$ cat config.mk
export PLATFORM = ihp-sg13g2
export DESIGN_NAME = avalon_slave_fifo
export DESIGN_NICKNAME = d
export VERILOG_FILES = /design/src/rtl/avalon_slave_fifo_pkg.sv /design/src/rtl/avs_data_fifo.sv /design/src/rtl/avalon_slave_fifo.sv
export SDC_FILE = /design/constraint.sdc
export NUM_CORES = 1
export LEC_CHECK = 0
export BUFFER_PORTS_ARGS = -buffer_cell sg13g2_buf_2
export CAP_MARGIN = 20
export CORE_UTILIZATION = 61
export CTS_CLUSTER_SIZE = 5
export DETAILED_ROUTE_END_ITERATION = 7
export PLACE_DENSITY_LB_ADDON = 0.1
export SKIP_LAST_GASP = 1
export SYNTH_ARGS = -nofsm -noshare
export SYNTH_HDL_FRONTEND = slang
export SYNTH_SLANG_ARGS = --single-unit
export TNS_END_PERCENT = 50
$ cat constraint.sdc
create_clock -name ACLK -period 1.6 [get_ports ACLK]
set_input_delay 0 -clock ACLK [delete_from_list [all_inputs] [get_ports ACLK]]
set_output_delay 0 -clock ACLK [all_outputs]
set_load 0.05 [all_outputs]
$ cat src/rtl/avalon_slave_fifo_pkg.sv
// Shared definitions for the Avalon-MM burst slave: burst count width,
// FSM state encodings and the burstcount normalisation helper.
package avalon_slave_fifo_pkg;

    localparam int unsigned BURST_W = 9;
    localparam logic [BURST_W-1:0] BEAT_ONE = BURST_W'(1);

    typedef enum logic [1:0] {
        ST_IDLE        = 2'd0,
        ST_WRITE_BURST = 2'd1,
        ST_READ_DATA   = 2'd2
    } state_t;

    // A burstcount of zero is treated as a single beat.
    function automatic logic [BURST_W-1:0] burst_beats(input logic [BURST_W-1:0] bc);
        return (bc == '0) ? BEAT_ONE : bc;
    endfunction

endpackage

$ cat src/rtl/avs_data_fifo.sv
// Synchronous FIFO with asynchronous-read storage and registered status flags.
// Pushes into a full FIFO are dropped; pops from an empty FIFO are ignored.
module avs_data_fifo #(
    parameter int unsigned ADDR_W = 4,
    parameter int unsigned DATA_W = 32
) (
    input  logic              i_clk,
    input  logic              i_rst,
    input  logic              i_enq,
    input  logic [DATA_W-1:0] i_enq_data,
    input  logic              i_deq,
    output logic [DATA_W-1:0] o_head,
    output logic              o_empty,
    output logic              o_almost_full
);

    localparam int unsigned     DEPTH     = 1 << ADDR_W;
    localparam logic [ADDR_W:0] C_DEPTH   = (ADDR_W+1)'(DEPTH);
    localparam logic [ADDR_W:0] C_AF      = (ADDR_W+1)'(DEPTH - 3);
    localparam logic [ADDR_W:0] C_CNT_ONE = (ADDR_W+1)'(1);
    localparam logic [ADDR_W-1:0] C_PTR_ONE = ADDR_W'(1);

    logic [DATA_W-1:0] r_mem [DEPTH];
    logic [ADDR_W-1:0] r_wr_ptr;
    logic [ADDR_W-1:0] r_rd_ptr;
    logic [ADDR_W:0]   r_count;
    logic [ADDR_W:0]   w_count_next;
    logic              r_empty;
    logic              r_full;
    logic              r_af;
    logic              w_do_enq;
    logic              w_do_deq;

    assign w_do_enq      = i_enq && !r_full;
    assign w_do_deq      = i_deq && !r_empty;
    assign o_head        = r_mem[r_rd_ptr];
    assign o_empty       = r_empty;
    assign o_almost_full = r_af;

    // Next occupancy; simultaneous push and pop leave it unchanged.
    always_comb begin
        w_count_next = r_count;
        if (w_do_enq && !w_do_deq) begin
            w_count_next = r_count + C_CNT_ONE;
        end else if (!w_do_enq && w_do_deq) begin
            w_count_next = r_count - C_CNT_ONE;
        end
    end

    // Pointers, occupancy and flags; flags are registered from the next occupancy.
    always_ff @(posedge i_clk) begin
        if (i_rst) begin
            r_wr_ptr <= '0;
            r_rd_ptr <= '0;
            r_count  <= '0;
            r_empty  <= 1'b1;
            r_full   <= 1'b0;
            r_af     <= 1'b0;
        end else begin
            if (w_do_enq) begin
                r_wr_ptr <= r_wr_ptr + C_PTR_ONE;
            end
            if (w_do_deq) begin
                r_rd_ptr <= r_rd_ptr + C_PTR_ONE;
            end
            r_count <= w_count_next;
            r_empty <= (w_count_next == '0);
            r_full  <= (w_count_next == C_DEPTH);
            r_af    <= (w_count_next >= C_AF);
        end
    end

    // Data storage, written on accepted pushes only.
    always_ff @(posedge i_clk) begin
        if (w_do_enq) begin
            r_mem[r_wr_ptr] <= i_enq_data;
        end
    end

endmodule

$ cat src/rtl/avalon_slave_fifo.sv
// Avalon-MM burst slave: accepts one read or write burst at a time, buffers write
// beats for user logic and returns user-supplied read words as readdatavalid beats.
module avalon_slave_fifo
    import avalon_slave_fifo_pkg::*;
#(
    parameter int unsigned FIFO_ADDR_WIDTH  = 4,
    parameter int unsigned C_AVS_ADDR_WIDTH = 32,
    parameter int unsigned C_AVS_DATA_WIDTH = 32
) (
    input  logic                          ACLK,
    input  logic                          ARESET,
    input  logic [C_AVS_ADDR_WIDTH-1:0]   avs_address,
    input  logic                          avs_read,
    input  logic                          avs_write,
    input  logic [C_AVS_DATA_WIDTH-1:0]   avs_writedata,
    input  logic [C_AVS_DATA_WIDTH/8-1:0] avs_byteenable,
    input  logic [BURST_W-1:0]            avs_burstcount,
    output logic                          avs_waitrequest,
    output logic [C_AVS_DATA_WIDTH-1:0]   avs_readdata,
    output logic                          avs_readdatavalid,
    output logic                          user_cmd_valid,
    output logic                          user_cmd_read,
    output logic                          user_cmd_write,
    output logic [C_AVS_ADDR_WIDTH-1:0]   user_cmd_addr,
    output logic [BURST_W-1:0]            user_cmd_word_size,
    input  logic                          user_write_deq,
    output logic [C_AVS_DATA_WIDTH-1:0]   user_write_data,
    output logic                          user_write_empty,
    input  logic                          user_read_enq,
    input  logic [C_AVS_DATA_WIDTH-1:0]   user_read_data,
    output logic                          user_read_almost_full,
    output logic                          user_done
);

    localparam int unsigned BYTE_LSB = $clog2(C_AVS_DATA_WIDTH / 8);

    state_t                        r_state;
    logic [BURST_W-1:0]            r_cnt;
    logic [BURST_W-1:0]            r_burst;
    logic [C_AVS_ADDR_WIDTH-1:0]   r_cmd_addr;
    logic                          r_cmd_valid;
    logic                          r_cmd_read;
    logic                          r_cmd_write;
    logic                          r_done;
    logic                          r_rdv;
    logic [C_AVS_DATA_WIDTH-1:0]   r_rdata;

    logic [C_AVS_ADDR_WIDTH-1:0]   w_addr_aligned;
    logic [BURST_W-1:0]            w_burst_in;
    logic                          w_wait;
    logic                          w_wf_enq;
    logic                          w_wf_af;
    logic                          w_rf_deq;
    logic                          w_rf_empty;
    logic [C_AVS_DATA_WIDTH-1:0]   w_rf_head;
    logic                          w_last;
    logic                          w_unused;

    // Byte enables carry no information: only full words are transferred.
    assign w_unused = ^avs_byteenable;

    assign w_burst_in = burst_beats(avs_burstcount);
    assign w_wait     = (r_state == ST_READ_DATA) || w_wf_af;
    assign w_wf_enq   = avs_write && !w_wait;
    assign w_rf_deq   = (r_state == ST_READ_DATA) && !w_rf_empty;
    assign w_last     = (r_cnt == r_burst - BEAT_ONE);

    assign avs_waitrequest    = w_wait;
    assign avs_readdata       = r_rdata;
    assign avs_readdatavalid  = r_rdv;
    assign user_cmd_valid     = r_cmd_valid;
    assign user_cmd_read      = r_cmd_read;
    assign user_cmd_write     = r_cmd_write;
    assign user_cmd_addr      = r_cmd_addr;
    assign user_cmd_word_size = r_burst;
    assign user_done          = r_done;

    // Word-align the burst start address.
    always_comb begin
        w_addr_aligned = avs_address;
        for (int unsigned i = 0; i < BYTE_LSB; i++) begin
            w_addr_aligned[i] = 1'b0;
        end
    end

    // Burst FSM: command capture, beat counting and done/readdata pulses.
    always_ff @(posedge ACLK) begin
        if (ARESET) begin
            r_state     <= ST_IDLE;
            r_cnt       <= '0;
            r_burst     <= '0;
            r_cmd_addr  <= '0;
            r_cmd_valid <= 1'b0;
            r_cmd_read  <= 1'b0;
            r_cmd_write <= 1'b0;
            r_done      <= 1'b0;
            r_rdv       <= 1'b0;
            r_rdata     <= '0;
        end else begin
            r_cmd_valid <= 1'b0;
            r_cmd_read  <= 1'b0;
            r_cmd_write <= 1'b0;
            r_done      <= 1'b0;
            r_rdv       <= w_rf_deq;
            if (w_rf_deq) begin
                r_rdata <= w_rf_head;
            end
            case (r_state)
                ST_IDLE: begin
                    // A write wins over a simultaneous read.
                    if (w_wf_enq) begin
                        r_cmd_valid <= 1'b1;
                        r_cmd_write <= 1'b1;
                        r_cmd_addr  <= w_addr_aligned;
                        r_burst     <= w_burst_in;
                        if (w_burst_in == BEAT_ONE) begin
                            r_done <= 1'b1;
                        end else begin
                            r_cnt   <= BEAT_ONE;
                            r_state <= ST_WRITE_BURST;
                        end
                    end else if (avs_read && !w_wait) begin
                        r_cmd_valid <= 1'b1;
                        r_cmd_read  <= 1'b1;
                        r_cmd_addr  <= w_addr_aligned;
                        r_burst     <= w_burst_in;
                        r_cnt       <= '0;
                        r_state     <= ST_READ_DATA;
                    end
                end
                ST_WRITE_BURST: begin
                    if (w_wf_enq) begin
                        r_cnt <= r_cnt + BEAT_ONE;
                        if (w_last) begin
                            r_done  <= 1'b1;
                            r_state <= ST_IDLE;
                        end
                    end
                end
                ST_READ_DATA: begin
                    if (w_rf_deq) begin
                        r_cnt <= r_cnt + BEAT_ONE;
                        if (w_last) begin
                            r_done  <= 1'b1;
                            r_state <= ST_IDLE;
                        end
                    end
                end
                default: r_state <= ST_IDLE;
            endcase
        end
    end

    avs_data_fifo #(
        .ADDR_W (FIFO_ADDR_WIDTH),
        .DATA_W (C_AVS_DATA_WIDTH)
    ) u_write_fifo (
        .i_clk         (ACLK),
        .i_rst         (ARESET),
        .i_enq         (w_wf_enq),
        .i_enq_data    (avs_writedata),
        .i_deq         (user_write_deq),
        .o_head        (user_write_data),
        .o_empty       (user_write_empty),
        .o_almost_full (w_wf_af)
    );

    avs_data_fifo #(
        .ADDR_W (FIFO_ADDR_WIDTH),
        .DATA_W (C_AVS_DATA_WIDTH)
    ) u_read_fifo (
        .i_clk         (ACLK),
        .i_rst         (ARESET),
        .i_enq         (user_read_enq),
        .i_enq_data    (user_read_data),
        .i_deq         (w_rf_deq),
        .o_head        (w_rf_head),
        .o_empty       (w_rf_empty),
        .o_almost_full (user_read_almost_full)
    );

endmodule
==> impl_metrics.tcl <==
set metrics [dict create \
    status "finished with violations" \
    failed_checks "max-fanout violations" \
    ios 228 \
    worst_pin_slew_ns 0.534 \
    slowest_delay_ns 0.29 \
    critPathBufInv 4 \
    vdd_ir_drop_max_mv 14.0 \
    r2r_setup_slack_ns 0.09 \
    vias 31600 \
    maxSlewViolCount 0 \
    cts_tree "done" \
    numCtsBuffers 311 \
    ant_nets 0 \
    clk_latency_ns 0.42 \
    placed_cell_area_mm2 0.107 \
    hold_end "user_cmd_addr[22]" \
    period_share_pct 97.4 \
    critPathKind "reg -> out" \
    min_from "avs_address[22]" \
    htree_num_levels 6 \
    required_ns 1.60 \
    crit_cells 6 \
    rows 104 \
    drive_gt1_share_pct 15.5 \
    hold_violations 0 \
    final_area_mm2 0.126 \
    synth_cells 3407 \
    gp_routability_congestion 0.474 \
    die_area_mm2 0.187 \
    nFillCells 4922 \
    cts.sinks 1147 \
    wl_mm 177 \
    ys_seq_area_share_pct 58.3 \
    drt-initial-drc-count 1467 \
    ys_ff_latch 1147 \
    setup_viol_count_final 0 \
    tapCellCount 0 \
    grt_max_degree 17 \
    p_total_uw 98900 \
    cellPowerDensity_mw_per_mm2 787 \
    min_period_ns 1.56 \
    clockBufferDepth 4 \
    critPathArrivalTime_ns 1.56 \
    drcViolationCount 0 \
    start_util_pct 61.8 \
    hold_depth 4 \
    cts_root_buf "buf_16" \
    min-delay-path-class "in -> reg" \
    coreArea_mm2 0.156 \
    skew_ns 0.0107 \
    worstReg2RegStart "r_state[0]" \
    slew_headroom_pct 78.7 \
    p_leak_uw 3.14 \
    first_pass_iters 5 \
    syn_to_final_growth_pct 30.3 \
    ys_types 41 \
    fmax_mhz 642 \
    syn_area_mm2 0.0964 \
    via_per_inst 5.90 \
    wl_per_cell_um 33.1 \
    port_buffers 219 \
    grt_use_total_pct 12.0 \
    synth.avg_cell_area_um2 28.3 \
    path_max_fanout 7 \
    path_delay_family "multiplexers" \
    grt_pass1_vias 34300 \
    drv_fanout 1 \
    rsz0062_at_grt "true" \
    fin_nets 5436 \
    start_kind "flop" \
    hpwlAfterDp_mm 122 \
    grt.overflow.total 0 \
    die_x_um 432 \
    crit_slowest_cell "mux4_1" \
    worstPathCellList "buf_8 > buf_2 > buf_16 > mux4_1 > mux4_1 > buf_8" \
    antenna_found_initial 0 \
    drv_cap 0 \
    grt_pass1_wl_mm 264 \
    crit_path_end_kind "output port" \
    diodes 0 \
    synthFlopType "dfrbpq_1" \
    clkTransAtPathRegs_ns 0.02 \
    die_y_um 432 \
    yosysWarningCount 1 \
    worstRegToRegCells 8 \
    timing.rr.end "user_cmd_addr[8]" \
]
## flip-flops by register name, indices dropped and copies added, names as in the netlist, 2 cells and up, named ones only
register,cells
r_cnt,9
u_read_fifo.r_mem,512
avs_readdata,32
u_read_fifo.r_wr_ptr,4
user_cmd_word_size,9
u_write_fifo.r_mem,512
u_write_fifo.r_count,5
u_write_fifo.r_rd_ptr,4
u_read_fifo.r_count,5
u_read_fifo.r_rd_ptr,4
r_state,2
user_cmd_addr,30
u_write_fifo.r_wr_ptr,4
## layer usage
| layer | up-vias | track usage, % | wire length [µm] |
|---|---|---|---|
| Metal3 | 444 | 18.0 | 72600 |
| Metal5 | - | 0 | 8 |
| Metal2 | 14700 | 31.0 | 101000 |
| Metal4 | 4 | 0.189 | 3350 |
| Metal1 | 16400 | - | - |
## stage by stage
stage	worst slack [ns]	cells	utilization, %	setup TNS [ns]	hold WS [ns]
3_5_place_dp	-0.0448	4872	68.5	-0.832	0.175
5_1_grt	-0.109	5346	80.5	-1.71	0.0459
6_report	0.0413	5346	80.5	0	0.134
4_1_cts	-0.0593	5328	80.0	-0.787	0.0360
3_3_place_gp	-0.0463	4872	68.5	-0.791	0.170
2_1_floorplan	0.114	4554	-	0	0.103
## worst register-to-register path, stage by stage, from the launching register on
cell,delay (ns)
dfrbpq_1,0.18
buf_1,0.13
buf_1,0.16
nor3_1,0.20
nand2b_1,0.17
buf_1,0.19
buf_1,0.18
nand2_1,0.08
a21oi_1,0.09
## how the worst max path moves through the flow
| stage | start | to | slack (ns) |
|---|---|---|---|
| after global placement | r_state[1] | u_write_fifo.r_mem[11][7] | -0.05 |
| after global routing | flop | user_write_data[11] | -0.11 |
| after CTS | flop | user_write_data[11] | -0.06 |
| after floorplan | user_cmd_word_size[1] | r_state[1] | 0.11 |
| final | flop | user_write_data[20] | 0.04 |
| after detailed placement | r_state[1] | u_write_fifo.r_mem[11][7] | -0.04 |
## cells by family after synthesis
logic type / count (synthesis) / share of synthesized area (%)
AOI/OAI and AO/OA: 118 / 1.22
xor gates and xnor gates: 36 / 0.542
buffers and inverters: 472 / 5.30
DFF: 1147 / 58.3
muxes: 1351 / 32.1
other: 2 / 0.0151
and+or+nand+nor: 281 / 2.55
## layout make-up
class	count	area, µm²	share of cell area, %
clock buffer	338	15300	12.2
sequential	1147	56200	44.7
multi-input combinational	1786	35100	27.9
timing repair buffer	875	10400	8.29
tie	1149	8340	6.64
inverter	51	278	0.221
## cell usage after synthesis (2+ instances only)
library cell	n	area, µm²
nor4_2	4	87.1
inv_1	51	278
nand2b_2	3	43.5
a221oi_1	4	58.1
buf_1	194	1410
nand3b_1	3	38.1
mux2_1	1030	18700
xnor2_1	16	232
a21oi_1	58	526
mux4_1	320	12200
buf_4	71	1030
nand3_1	11	99.8
buf_2	99	898
buf_16	7	318
nand2_1	106	769
buf_8	50	1180
nand4_1	8	87.1
nor2_1	60	435
nor2b_1	8	72.6
dfrbpq_1	1147	56200
nor4_1	14	152
a22oi_1	36	391
xor2_1	20	290
nor3_1	13	118
a21o_1	3	38.1
nor3_2	6	98.0
o21ai_1	16	145
and2_1	15	136
and4_1	2	29.0
or2_1	4	36.3
nor2b_2	2	25.4
nand2b_1	15	136
and3_1	3	38.1
## report_power, final
part | total (µW) | switching (µW) | internal (µW)
combinational | 12200 | 5650 | 6510
sequential | 44900 | 1330 | 43600
clock | 41800 | 11300 | 30600
## cell usage in the layout, fill, tap and decap left out, types with 57 or more instances in the layout
master / instances
nand2_1: 105
tiehi: 1147
dlygate4sd3_1: 110
buf_8: 82
buf_16: 357
buf_2: 309
buf_1: 298
dfrbpq_1: 1145
nor2_1: 60
buf_4: 57
mux2_1: 1030
mux4_1: 320
a21oi_1: 58
## what timing repair did
action	4_1_cts	5_1_grt
endpoints found under the hold margin	737	0
setup buffers	8	18
hold buffers	110	0
setup endpoints to repair	80	308
pin swaps	0	3
resized for setup	96	58
Note: power is estimated with default switching activity, not from simulation.
